$ cat config.mk
export PLATFORM = asap7
export DESIGN_NAME = sample_fetcher
export DESIGN_NICKNAME = d
export VERILOG_FILES = /design/src/rtl/fetch_pkg.sv /design/src/rtl/sample_fetcher.sv
export SDC_FILE = /design/constraint.sdc
export NUM_CORES = 1
export LEC_CHECK = 0
export BUFFER_PORTS_ARGS = -buffer_cell BUFx2_ASAP7_75t_R
export CORE_UTILIZATION = 35
export CORNER = BC
export DETAILED_ROUTE_END_ITERATION = 12
export GPL_TIMING_DRIVEN = 0
export HOLD_SLACK_MARGIN = 6.0
export PLACE_DENSITY = 0.64
export SETUP_SLACK_MARGIN = 15.0
export SLEW_MARGIN = 20
export SYNTH_ARGS = -nofsm -noshare
export SYNTH_HDL_FRONTEND = slang
export SYNTH_SLANG_ARGS = --single-unit
$ cat constraint.sdc
# times in ps, capacitances in fF
create_clock -name clk -period 682 [get_ports clk]
set_input_delay 34.1 -clock clk [delete_from_list [all_inputs] [get_ports clk]]
set_output_delay 34.1 -clock clk [all_outputs]
set_load 2 [all_outputs]
$ cat src/rtl/fetch_pkg.sv
// rtl/fetch_pkg.sv - shared types and constants for the sample fetch sequencer
package fetch_pkg;

  localparam int DEF_DATA_W  = 8;
  localparam int DEF_ADDR_W  = 8;
  // x and y of one sample occupy two consecutive memory words
  localparam int ADDR_STRIDE = 2;

  typedef enum logic [2:0] {
    S_IDLE   = 3'd0,
    S_REQ_X  = 3'd1,
    S_REQ_Y  = 3'd2,
    S_LOAD_Y = 3'd3,
    S_OUT    = 3'd4,
    S_DONE   = 3'd5
  } state_e;

endpackage

$ cat src/rtl/sample_fetcher.sv
// rtl/sample_fetcher.sv - reads (x, y) byte pairs from sample memory and streams them downstream
module sample_fetcher
  import fetch_pkg::*;
#(
  parameter int                DATA_W    = DEF_DATA_W,
  parameter int                ADDR_W    = DEF_ADDR_W,
  parameter logic [ADDR_W-1:0] BASE_ADDR = '0
) (
  input  logic              clk,
  input  logic              rst,
  input  logic              start,
  input  logic [ADDR_W-1:0] num_samples,
  output logic [ADDR_W-1:0] mem_addr,
  output logic              mem_read_en,
  input  logic [DATA_W-1:0] mem_rdata,
  output logic [DATA_W-1:0] sample_x,
  output logic [DATA_W-1:0] sample_y,
  output logic              sample_valid,
  input  logic              sample_ready,
  output logic              busy,
  output logic              done
);

  state_e            state_q, state_d;
  logic [ADDR_W-1:0] count_q, count_d;
  logic [ADDR_W-1:0] idx_q,   idx_d;
  logic [ADDR_W-1:0] addr_q,  addr_d;
  logic [DATA_W-1:0] x_q,     x_d;
  logic [DATA_W-1:0] y_q,     y_d;

  // Next-state logic: memory data arrives one cycle after its request, so x is
  // captured in REQ_Y (answering REQ_X) and y in LOAD_Y (answering REQ_Y).
  always_comb begin
    state_d = state_q;
    count_d = count_q;
    idx_d   = idx_q;
    addr_d  = addr_q;
    x_d     = x_q;
    y_d     = y_q;
    case (state_q)
      S_IDLE: begin
        if (start) begin
          if (num_samples != '0) begin
            count_d = num_samples;
            idx_d   = '0;
            addr_d  = BASE_ADDR;
            state_d = S_REQ_X;
          end else begin
            state_d = S_DONE;
          end
        end
      end
      S_REQ_X: state_d = S_REQ_Y;
      S_REQ_Y: begin
        x_d     = mem_rdata;
        state_d = S_LOAD_Y;
      end
      S_LOAD_Y: begin
        y_d     = mem_rdata;
        state_d = S_OUT;
      end
      S_OUT: begin
        if (sample_ready) begin
          if (idx_q == count_q - ADDR_W'(1)) begin
            state_d = S_DONE;
          end else begin
            idx_d   = idx_q + ADDR_W'(1);
            // address arithmetic wraps modulo 2^ADDR_W by design
            addr_d  = addr_q + ADDR_W'(ADDR_STRIDE);
            state_d = S_REQ_X;
          end
        end
      end
      S_DONE:  state_d = S_IDLE;
      default: state_d = S_IDLE;
    endcase
  end

  // State and datapath registers; reset aborts any run in progress.
  always_ff @(posedge clk or negedge rst) begin
    if (!rst) begin
      state_q <= S_IDLE;
      count_q <= '0;
      idx_q   <= '0;
      addr_q  <= '0;
      x_q     <= '0;
      y_q     <= '0;
    end else begin
      state_q <= state_d;
      count_q <= count_d;
      idx_q   <= idx_d;
      addr_q  <= addr_d;
      x_q     <= x_d;
      y_q     <= y_d;
    end
  end

  // Outputs decoded from state; memory is only touched in the two request states.
  always_comb begin
    mem_read_en  = (state_q == S_REQ_X) || (state_q == S_REQ_Y);
    mem_addr     = (state_q == S_REQ_Y) ? addr_q + ADDR_W'(1) : addr_q;
    sample_valid = (state_q == S_OUT);
    busy         = (state_q != S_IDLE);
    done         = (state_q == S_DONE);
    sample_x     = x_q;
    sample_y     = y_q;
  end

endmodule

# After elaboration in Yosys (flattened, before gate mapping)
# Index checks and enable logic that the tools add are counted.
[totals]
romBits = 0
reg_bits = 43
ram_bits = 0
elab_cells = 42
inputBits = 20
memories = 0
out_inout_bits = 28
latchBits = 0
[classes]
n_reduce_logical = 8
mux = 14
n_mul = 0
n_lt_le_gt_ge = 0
shifts = 0
n_addsub = 4
bitwise = 0
n_div = 0
n_eq_ne = 10
[ops]
columns = ["op", "n"]
rows = [
  ["2-to-1 mux 8 bit", 7],
  ["one-hot mux 8 bit (2 select lines)", 2],
  ["adder 8 x 1 -> 8 bit, second input constant", 2],
  ["one-hot mux 3 bit (5 select lines)", 1],
  ["2-to-1 mux 3 bit", 4],
  ["adder 8 x 2 -> 8 bit, second input constant", 1],
  ["equality test 8 bit", 1],
  ["nonzero test 8 bit", 1],
  ["subtractor 8 x 1 -> 8 bit, second input constant", 1],
  ["equality test 3 x 2 -> 1 bit, second input constant", 2],
  ["equality test 3 bit, second input constant", 2],
  ["!= test 2 bit, second input constant", 3],
  ["AND reduction 5 bit", 1],
  ["equality test 3 x 1 -> 1 bit, second input constant", 1],
  ["logical NOT 3 bit", 1],
  ["AND reduction 3 bit", 1],
  ["nonzero test 3 bit", 1],
  ["!= test 2 x 1 -> 1 bit, second input constant", 1],
  ["AND reduction 2 bit", 1],
  ["nonzero test 2 bit", 1],
  ["logical OR 1 bit", 1],
]

# Depth between registers and ports, before layout
# Gate-level depths: netlist of the first run.
[depth]
depth_word = 5
ltp_mapped = 8
ltp_nobuf = 6

# Worst setup path before layout of the first run
# Ideal clock, no wire load.
[synth_timing]
path_kind = "register to register"
start = "register count_q[1]"
end = "register state_q[2]"
t_arrival_ps = 216.1
synth_period_minus_slack_ps = 231.2
path_buffers = 1
path_stages_with_launch = 8
setup_ps = 15.1
path_slack_ps = 450.8
t_required_ps = 666.9
path_cell_list = "DFFASRHQNx1 -> AND5x2 -> XNOR2x2 -> OR3x1 -> AO211x2 -> BUFx6f -> AO32x1 -> OAI21x1"
[synth_between]
elab_chain_cells = 5
[synth_lines]
columns = ["item", "line", "source"]
rows = [
  ["start, declared", "sample_fetcher.sv:25", "logic [ADDR_W-1:0] count_q, count_d;"],
  ["start signal, assigned", "sample_fetcher.sv:90", "count_q <= count_d;"],
  ["subtractor 8 x 1 -> 8 bit", "sample_fetcher.sv:64", "if (idx_q == count_q - ADDR_W'(1)) begin"],
  ["equality test 8 bit", "sample_fetcher.sv:64", ""],
  ["2-to-1 mux 3 bit", "sample_fetcher.sv:64", ""],
  ["2-to-1 mux 3 bit", "sample_fetcher.sv:63", "if (sample_ready) begin"],
  ["one-hot mux 3 bit (5 select lines)", "sample_fetcher.sv:40", "case (state_q)"],
  ["end signal, assigned", "sample_fetcher.sv:89", "state_q <= state_d;"],
  ["end, declared", "sample_fetcher.sv:24", "state_e state_q, state_d;"],
]
# No other way between the ends. The select of a mux whose other input is x is not followed.
# A chain may end at the register's enable or synchronous reset.

# Worst setup path in the final report of the first run
# Ends and elaborated chain as after synthesis.

==> results.md, run 1 <==
- Status: complete, no violations
- Area grow syn2layout: 26.4%
- Worst Max-Slew Pin Slew: 141 ps
- Number of antenna-violating nets in the routed design: 0
- M3 Wirelength: 323 µm
- Clock slew at reported path FFs: 27 ps
- # IOs: 48
- Period utilisation layout: 0.365
- R2R Path End: state_q[2]
- Cells on worst reg2reg path: 7
- Starting density of the core: 0.356
- Sequential area share after synthesis: 0.444
- Initial drt markers: 89
- Reg2reg setup slack: around 430 ps
- Filler cells: about 560
- M2 Wirelength: 284 µm
- Share of cells above drive strength 1: 0.364
- Required @ worst endpoint: 709 ps
- Vias in the first global route: 2454
- H-tree depth: 2
- Drt wl/cell: 1.56 µm
- M4 WL: 48 µm
- CTS Sinks: 42
- Final instance area: 45.4 µm²
- Fin util: 0.450
- Pwr Total: 0.000467 W
- Routed vias/inst: 5.92
- CTS tree: done
- Fin. max-slew vios: 0
- Multi-input logic area: around 17 µm²
- Reg2reg start: count_q[1]
- Fin crit period: 249 ps
- Row cnt: 37
- Clock latency on the worst-skew pair: 41 ps
- DIE AREA: 147 µm²
- Clock Path Buffers: 2
- Yosys warnings: 1
- Core ar.: 101 µm²
- Max_slew headroom: 0.559
- Post-CTS sizing: 0
- Die Wd: around 12 µm
- Distinct cells, synth: 33
- Max-Cap Viols: 0
- Largest net degree at the start of global routing: 43
- Leak pwr: around 23 nW
- Hold Violations, Final: 0
- CP startpoint: count_q[1]
- Critical path class: reg -> reg
- Hpwl dp: a little over 500 µm
- TritonRoute pass-1 iters: 3
- Final Net Count: a little under 400
- GRT Resource Usage Total: 0.0584
- N_diodes: 0
- CP arrival: 276 ps
- Buffers on Ports: 47
- Synth Register Bits: 42
- Syn_area_per_cell: 0.139 µm²
- Max FO, Critical Path: 10
- Most common cell after layout, fill and taps aside: BUFx2
- Root Buffer: BUFx2
- Die height: 12.1 µm
- Fin Setup TNS: 0 ps
- CTS buffer count: 5
- HP Class: in -> reg
- Syn Inst Count: 258
- Total global routing overflow: 0
- First-pass GRT wire length: roughly 1.1 mm
- Cell Pwr Density: 10300 mW/mm²
- End point of the critical path: state_q[2]
- Nature of the critical path endpoint: register
- Sequential cell area: 15.9 µm²
- DR vias: 2633
- Worst IR Drop VDD: 0.00233 V
- Placed inst area: ~43 µm²
- RSZ-0062 raised after global routing: false
- Setup Skew: roughly 4.3 ps
- Commonest non-fill, non-tap cells in the layout: BUFx2, DFFASRHQNx1, TIEHIx1
- Setup crit start kind: register
- DRC: 0
- Mapped cell area: 35.9 µm²
- Setup repair bufs after CTS: 0
- Final setup viols: 0
- DRT Wirelength: 692 µm
- GP Congestion: 0.504
- Fmax: 4.01 GHz
-- state kept, by name, summed over array words and instances (netlist names) --
register  cells
addr_q        7
count_q       8
idx_q         8
sample_x      8
sample_y      8
state_q       3
-- repair_timing --
item,CTS,global route
hold buffers,17,0
setup endpoints to repair,0,0
hold endpoints to repair,17,0
-- power breakdown --
group          internal (W)  total [W]  leakage, nW  switching [W]
Clock             0.0000283  0.0000582        0.641      0.0000299
Combinational      0.000129   0.000258         17.4       0.000128
Sequential         0.000126   0.000151         4.65      0.0000249
Total              0.000284   0.000467         22.7       0.000183
-- per-layer routing --
layer,vias up,part of all wire,global-route usage
M1,1029,-,-
M3,118,0.47,0.111
M5,0,0.051,0.0236
M4,33,0.069,0.0193
M7,-,0,0
M2,1453,0.41,0.133
M6,0,0,0
-- Yosys cell counts --
cell type / instances / share of area
DFFASRHQNx1: 42 / 0.44
INVx1: 41 / 0.050
AO21x1: 23 / 0.056
NAND2x1: 16 / 0.039
AND3x1: 15 / 0.037
AND2x2: 12 / 0.029
NOR2x1: 12 / 0.029
OR3x1: 12 / 0.029
BUFx2: 10 / 0.020
OA21x2: 10 / 0.028
OAI22x1: 10 / 0.041
AOI21x1: 6 / 0.019
OA211x2: 6 / 0.019
BUFx3: 5 / 0.012
OR2x2: 5 / 0.012
XNOR2x2: 4 / 0.018
XOR2x2: 4 / 0.018
AO32x1: 3 / 0.0097
OAI21x1: 3 / 0.0097
OR4x1: 3 / 0.0085
AND4x1: 2 / 0.0057
AND5x1: 2 / 0.0065
XNOR2x1: 2 / 0.0097
AND4x2: 1 / 0.0032
AND5x2: 1 / 0.0081
AO211x2: 1 / 0.0065
AO221x1: 1 / 0.0041
BUFx12f: 1 / 0.0073
BUFx6f: 1 / 0.0041
INVx2: 1 / 0.0016
NAND3x1: 1 / 0.0045
NAND3x2: 1 / 0.0081
TIEHIx1: 1 / 0.0012
-- critical path: stages (launching register included) --
cell	delay (ps)
DFFASRHQNx1	64
AND5x2	39
XNOR2x2	27
OR3x1	22
AO211x2	28
BUFx6f	22
AO32x1	25
OAI21x1	6
-- metrics by stage --
step	worst slack [ps]	hold slack (ps)	std cells
floorplan	451	17.2	299
global placement	437	38.5	420
detailed placement	438	38.9	420
CTS	433	8.08	445
global route	423	7.16	445
finish	433	9.63	445
-- final cells by class --
cell class                 instances  share of cell area
clock buffer                       8              0.0186
tap                               74              0.0476
multi-input combinational        156               0.364
sequential                        42               0.351
buffer                            17              0.0347
timing repair buffer              64               0.103
tie                               42              0.0405
inverter                          42              0.0408
-- worst min path at each step --
stage | cells past startpoint | slack, ps | to | from
floorplan | 0 | 17 | addr_q[1] | rst
global placement | 1 | 38 | addr_q[7] | addr_q[7]
detailed placement | 1 | 39 | addr_q[7] | addr_q[7]
CTS | 3 | 8 | state_q[2] | sample_ready
global route | 3 | 7 | state_q[2] | sample_ready
finish | 3 | 10 | state_q[2] | sample_ready
-- kinds of logic (layout without fill, tap and decap cells) --
kind of cell | after synthesis | count (layout) | synth area share
other | 1 | 42 | 0.00122
xor gates and xnor gates | 10 | 10 | 0.0455
AOI/OAI and AO/OA | 63 | 63 | 0.194
and+or+nand+nor | 83 | 83 | 0.220
DFF | 42 | 42 | 0.444
buffers and inverters | 59 | 131 | 0.0955
Note: power is estimated with default switching activity, not from simulation.
==> run 2: changes to the inputs <==
--- a/config.mk
+++ b/config.mk
@@ -11,7 +11,7 @@
 export DETAILED_ROUTE_END_ITERATION = 12
 export GPL_TIMING_DRIVEN = 0
 export HOLD_SLACK_MARGIN = 6.0
-export PLACE_DENSITY = 0.64
+export PLACE_DENSITY = 0.66
 export SETUP_SLACK_MARGIN = 15.0
 export SLEW_MARGIN = 20
 export SYNTH_ARGS = -nofsm -noshare
==> constraint.sdc (replaced) <==
# times in ps, capacitances in fF
create_clock -name clk -period 220 [get_ports clk]
set_input_delay 11 -clock clk [delete_from_list [all_inputs] [get_ports clk]]
set_output_delay 11 -clock clk [all_outputs]
set_load 2 [all_outputs]
==> results.md, run 2 (synthesized netlist as in run 1, its figures left out) <==
- Status: finished, violations left
- Failing checks: negative setup slack
- Reg2reg setup slack: -11 ps (-444 ps)
- CP arrival: 259 ps (-18 ps)
- # IOs: 48 (unchanged)
- Cell Count, Final, Fillers Out: 494 (+11%)
- Hold Violations, Final: 0 (unchanged)
- Hpwl dp: 502 µm (-0.50%)
- Die height: 12.1 µm (unchanged)
- Setup crit start kind: register
- CTS buffer count: 5 (unchanged)
- R2R Path End: state_q[2]
- Place WS: -20.9 ps (-458 ps)
- Worst setup margin: -10.9 ps (-444 ps)
- H-tree depth: 2 (unchanged)
- Clock slew at reported path FFs: 30 ps (+3 ps)
- GRT Resource Usage Total: 0.0647 (+0.00624)
- Reg power frac: 0.299 (-0.025)
- Crit path buf inv count: 1 (unchanged)
- Fmax: 4.33 GHz (+7.9%)
- Reg2reg start: count_q[2]
- First-pass GRT wire length: 1.26 mm (+13%)
- Critical path class: reg -> reg
- CTS tree: done
- Cell Pwr Density: 31400 mW/mm² (+210%)
- DR vias: 2889 (+9.7%)
- Slowest cell on the critical path: DFFASRHQNx1
- Worst IR Drop VDD: 0.00733 V (+210%)
- Max_slew headroom: 0.554 (-0.00437)
- Clock Path Buffers: 2 (unchanged)
- Fin util: 0.490 (+0.0402)
- Vias in the first global route: 2757 (+12%)
- Max-Cap Viols: 0 (unchanged)
- Switching power total: 0.000614 W (+240%)
- Worst Max-Slew Pin Slew: 143 ps (+1.40 ps)
- RSZ-0062 raised after global routing: true
- Required @ worst endpoint: 248 ps (-462 ps)
- Fin. max-slew vios: 0 (unchanged)
- GP Congestion: 0.522 (+3.6%)
- Filler cells: 521 (-6.6%)
- DRT Wirelength: 767 µm (+11%)
- Final setup viols: 16 (+16)
- Largest net degree at the start of global routing: 43 (unchanged)
- Cells on worst reg2reg path: 7 (unchanged)
- Root Buffer: BUFx2
- CTS Sinks: 42 (unchanged)
- Nature of the critical path endpoint: register
- Internal Power: 0.000939 W (+230%)
- Core ar.: 101 µm² (unchanged)
- Die Wd: 12.1 µm (unchanged)
- Fin crit period: 231 ps (-18.3 ps)
- Max FO, Critical Path: 6 (-4)
- Setup Skew: 4.53 ps (+0.276 ps)
- # placed instances: 420 (unchanged)
- Drt wl/cell: 1.55 µm (-0.16%)
- Sequential cell area: 15.9 µm² (unchanged)
- Critical-path cell list: AND5x2 -> XNOR2x2 -> OR3x1 -> AO211x2 -> BUFx6f -> AO32x1 -> OAI21x1
- DRC: 0 (unchanged)
- Initial drt markers: 106 (+19%)
- DIE AREA: 147 µm² (unchanged)
- Buffers on Ports: 47 (unchanged)
- Pwr Total: 0.00155 W (+230%)
- Combinational power share: 0.608 (+0.056)
- Number of antenna-violating nets in the routed design: 0 (unchanged)
- Multi-input logic area: 16.8 µm² (+1.5%)
- Leak pwr: 26.0 nW (+15%)
- N_diodes: 0 (unchanged)
- Clock power share: 0.093 (-0.032)
- Total global routing overflow: 0 (unchanged)
- Period utilisation layout: 1.05 (+0.684)
- Worst stage delay on the critical path: 58 ps (-6 ps)
- Final Net Count: 439 (+13%)
- TritonRoute pass-1 iters: 4 (+1)
- Net switching fraction of the power: 0.395 (+0.00320)
- HP Class: in -> async
- Row cnt: 37 (unchanged)
- CP delay by family, top: flip-flops
- Area grow syn2layout: 37.7%
- Commonest non-fill, non-tap cells in the layout: BUFx2, DFFASRHQNx1, TIEHIx1
- Starting density of the core: 0.356 (unchanged)
- Share of cells above drive strength 1: 0.443 (+0.0790)
- Clock latency on the worst-skew pair: 42 ps (about the same)
- Routed vias/inst: 5.85 (-1.2%)
- Most common cell after layout, fill and taps aside: BUFx2
## run 2: cell types whose count changed in the layout (fill, tap and decap cells not counted)
cell	delta
INVx1	-1
BUFx2	+31
AND3x1	-1
AND3x2	+1
BUFx3	+12
BUFx12	-1
BUFx6f	+5
AO211x2	+1
INVx3	+1
INVx4	+1
INVx2	+1
BUFx8	-1
## run 2: metrics by stage
step	TNS, ps	hold WS [ps]	area (µm²)
finish	-85.9	3.60	49.4
floorplan	-11.1	-5.90	37.7
CTS	-86.2	6.02	49.0
detailed placement	-209	20.8	43.3
global route	-156	6.14	49.4
global placement	-200	20.8	43.3
## run 2: worst max path at each step
stage | endpoint | slack, ps | cells after the start | start
finish | state_q[2] | -11 | 7 | count_q[2]
global route | state_q[2] | -17 | 7 | count_q[2]
CTS | state_q[2] | -11 | 7 | count_q[2]
detailed placement | state_q[2] | -21 | 7 | count_q[1]
global placement | state_q[2] | -21 | 7 | count_q[1]
floorplan | state_q[2] | -8 | 7 | count_q[1]
## run 2: cell type report
cell class,instances,area share
multi-input combinational,157,0.339
sequential,42,0.322
timing repair buffer,112,0.171
tap,74,0.0437
inverter,42,0.0378
tie,42,0.0372
buffer,17,0.0369
clock buffer,6,0.00885
clock inverter,2,0.00325
## run 2: power by group through the flow
stage          clock network (W)  registers (W)  logic, W
2_1_floorplan                  0       0.000469  0.000646
3_3_place_gp                   0       0.000478  0.000789
3_5_place_dp                   0       0.000479  0.000795
4_1_cts                 0.000147       0.000464  0.000923
5_1_grt                 0.000154       0.000471  0.000983
6_report                0.000144       0.000464  0.000944
## run 2: per-layer routing
layer	up-vias	GRT usage	wire [µm]	part of all wire
M7	-	0	0	0
M3	134	0.139	402	0.52
M6	0	0	0	0
M1	1129	-	-	-
M4	31	0.0245	65	0.085
M2	1595	0.133	274	0.36
M5	0	0.0181	25	0.033
## run 2: what timing repair did
item	4_1_cts	5_1_grt
hold endpoints to repair	68	1
hold buffers	52	1
resized for setup	11	5
endpoints found under the setup margin	19	22
pin swaps	4	4
setup buffers	7	3
cloned	3	0
==> run 3: changes to the inputs <==
--- a/config.mk
+++ b/config.mk
@@ -6,12 +6,12 @@
 export NUM_CORES = 1
 export LEC_CHECK = 0
 export BUFFER_PORTS_ARGS = -buffer_cell BUFx2_ASAP7_75t_R
-export CORE_UTILIZATION = 35
+export CORE_UTILIZATION = 51
 export CORNER = BC
 export DETAILED_ROUTE_END_ITERATION = 12
 export GPL_TIMING_DRIVEN = 0
 export HOLD_SLACK_MARGIN = 6.0
-export PLACE_DENSITY = 0.66
+export PLACE_DENSITY = 0.86
 export SETUP_SLACK_MARGIN = 15.0
 export SLEW_MARGIN = 20
 export SYNTH_ARGS = -nofsm -noshare
==> results.md, run 3 (synthesized netlist as in run 1, its figures left out) <==
- Pwr Total: 0.00161 W (+3.5%)
- CTS buffer count: 5 (unchanged)
- Vias in the first global route: 2865 (+3.9%)
- Cell Pwr Density: 32300 mW/mm² (+2.8%)
- Root Buffer: BUFx2
- Max-Cap Viols: 0 (unchanged)
- Setup Skew: 5.19 ps (+0.664 ps)
- CTS Sinks: 42 (unchanged)
- Reg power frac: 0.285 (-0.014)
- Nature of the critical path endpoint: register
- Drt wl/cell: 1.65 µm (+6.5%)
- First-pass GRT wire length: 1.32 mm (+4.6%)
- Die height: 10.4 µm (-14%)
- Reg2reg setup slack: -13 ps (-2 ps)
- Sequential cell area: 15.9 µm² (unchanged)
- M4 WL: 66 µm (+1.5%)
- CP startpoint: count_q[2]
- Share of cells above drive strength 1: 0.453 (+0.0104)
- N_diodes: 0 (unchanged)
- Hold Violations, Final: 0 (unchanged)
- Cells on worst reg2reg path: 8 (+1)
- CTS tree: done
- Buffers on Ports: 47 (unchanged)
- Required @ worst endpoint: 249 ps (about the same)
- Core ar.: 67.4 µm² (-33%)
- Switching power total: 0.000632 W (+3.1%)
- Period utilisation layout: 1.06 (+0.00948)
- DR vias: 3017 (+4.4%)
- Final setup viols: 16 (unchanged)
- # IOs: 48 (unchanged)
- Setup crit start kind: register
- Failing checks: negative setup slack
- Net switching fraction of the power: 0.394 (-0.00150)
- DRC: 0 (unchanged)
- M3 Wirelength: 429 µm (+6.7%)
- Starting density of the core: 0.533 (+0.177)
- Number of antenna-violating nets in the routed design: 0 (unchanged)
- Clock Path Buffers: 2 (unchanged)
- # placed instances: 406 (-3.3%)
- Largest net degree at the start of global routing: 30 (-30%)
- Worst stage delay on the critical path: 54 ps (-4 ps)
- DIE AREA: 108 µm² (-27%)
- Internal Power: 0.000974 W (+3.7%)
- Fin util: 0.739 (+0.249)
- Clock slew at reported path FFs: 31 ps (about the same)
- Leak pwr: 26.6 nW (+2.3%)
- RSZ-0062 raised after global routing: true
- TritonRoute pass-1 iters: 4 (unchanged)
- Fin crit period: 233 ps (+2.09 ps)
- Reg2reg start: count_q[2]
- Filler cells: 299 (-43%)
- Hpwl dp: 506 µm (+0.76%)
- Area grow syn2layout: 38.6%
- GRT Resource Usage Total: 0.0940 (+0.0294)
- Worst Max-Slew Pin Slew: 109 ps (-33.8 ps)
- Clock latency on the worst-skew pair: 42 ps (about the same)
- Max FO, Critical Path: 6 (unchanged)
- Worst IR Drop VDD: 0.00848 V (+16%)
- Die Wd: 10.4 µm (-14%)
- Initial drt markers: 63 (-41%)
- R2R Path End: state_q[2]
- HP Class: in -> reg
- Slowest cell on the critical path: DFFASRHQNx1
- H-tree depth: 2 (unchanged)
- Max_slew headroom: 0.660 (+0.106)
- CP delay by family, top: compound AO/OA/AOI/OAI gates
- Most common cell after layout, fill and taps aside: BUFx2
- Row cnt: 30 (-19%)
- GP Congestion: 0.519 (-0.56%)
- Total global routing overflow: 0 (unchanged)
- Fin. max-slew vios: 0 (unchanged)
- M2 Wirelength: 279 µm (+1.8%)
- Combinational power share: 0.607 (about the same)
- CP arrival: 262 ps (+3 ps)
- WP depth: 8 (+1)
- Worst setup margin: -13.0 ps (-2.09 ps)
- Clock power share: 0.108 (+0.015)
- Critical path class: reg -> reg
- Routed vias/inst: 6.18 (+5.7%)
- Multi-input logic area: 16.8 µm² (unchanged)
- End point of the critical path: state_q[2]
- Commonest non-fill, non-tap cells in the layout: BUFx2, DFFASRHQNx1, TIEHIx1
- Final Net Count: 447 (+1.8%)
- Critical-path cell list: BUFx3 -> AND3x1 -> XNOR2x2 -> OR3x1 -> AO211x2 -> BUFx6f -> AO32x1 -> OAI21x1
- Fmax: 4.29 GHz (-0.90%)
- DRT Wirelength: 807 µm (+5.2%)
- Status: finished, violations left
- Crit path buf inv count: 2 (+1)
- Cell Count, Final, Fillers Out: 488 (-1.2%)
[run 3: cell count changes in the layout (fill, tap and decap cells not counted)]
cell | before | now
BUFx4f | 0 | 1
BUFx12 | 0 | 1
BUFx2 | 111 | 113
INVx4 | 1 | 0
INVx5 | 0 | 1
BUFx3 | 17 | 23
BUFx6f | 6 | 4
[run 3: per-stage QoR]
stage	TNS (ps)	hold WS [ps]	worst slack, ps	cell area, µm²
detailed placement	-191	21.4	-19.4	42.9
finish	-107	6.09	-13.0	49.7
global placement	-159	20.7	-17.3	42.9
floorplan	-11.1	-5.90	-7.59	37.7
CTS	-57.6	6.01	-6.59	49.0
global route	-181	5.88	-17.7	49.7
[run 3: tightest hold or removal path: stages]
cell and delay, ps:
BUFx2 10, BUFx2 13, BUFx2 13, OA21x2 16
[run 3: worst min-delay path by stage]
stage	from	to	slack (ps)	cells past startpoint
final	num_samples[5]	count_q[5]	6	4
after CTS	num_samples[1]	count_q[1]	6	4
after detailed placement	sample_ready	state_q[2]	21	2
after global routing	num_samples[5]	count_q[5]	6	4
after global placement	sample_ready	state_q[2]	21	2
after floorplan	rst	addr_q[1]	-6	0
[run 3: final cells by class]
cell class / instances / share of cell area
plain buffers: 17 / 0.0358
tie cells: 42 / 0.0369
inverters: 42 / 0.0375
well taps: 60 / 0.0352
clock inverters: 2 / 0.00352
flip-flops and latches: 42 / 0.320
multi-input cells: 157 / 0.337
repair buffers: 120 / 0.182
clock buffers: 6 / 0.0120
[run 3: power by group through the flow]
| stage | Clock (W) | Combinational (W) | Sequential (W) |
|---|---|---|---|
| finish | 0.000173 | 0.000976 | 0.000457 |
| global route | 0.000179 | 0.00101 | 0.000461 |
| global placement | 0 | 0.000782 | 0.000477 |
| detailed placement | 0 | 0.000793 | 0.000479 |
| CTS | 0.000172 | 0.000942 | 0.000455 |
| floorplan | 0 | 0.000646 | 0.000469 |
[run 3: timing repair]
action / CTS / global route
setup endpoints to repair: 19 / 19
gates resized for setup: 11 / 3
hold endpoints to repair: 68 / 5
setup buffers: 12 / 4
gates cloned: 3 / 0
hold buffers: 50 / 5
pin swaps: 10 / 8
[run 3: per-layer routing]
metal  global-route usage  part of all wire  up-vias
M1                      -                 -     1147
M2                  0.203              0.35     1628
M3                  0.200              0.53      197
M4                 0.0249             0.082       45
M5                 0.0279             0.038        0
M6                      0                 0        0
M7                      0                 0        -
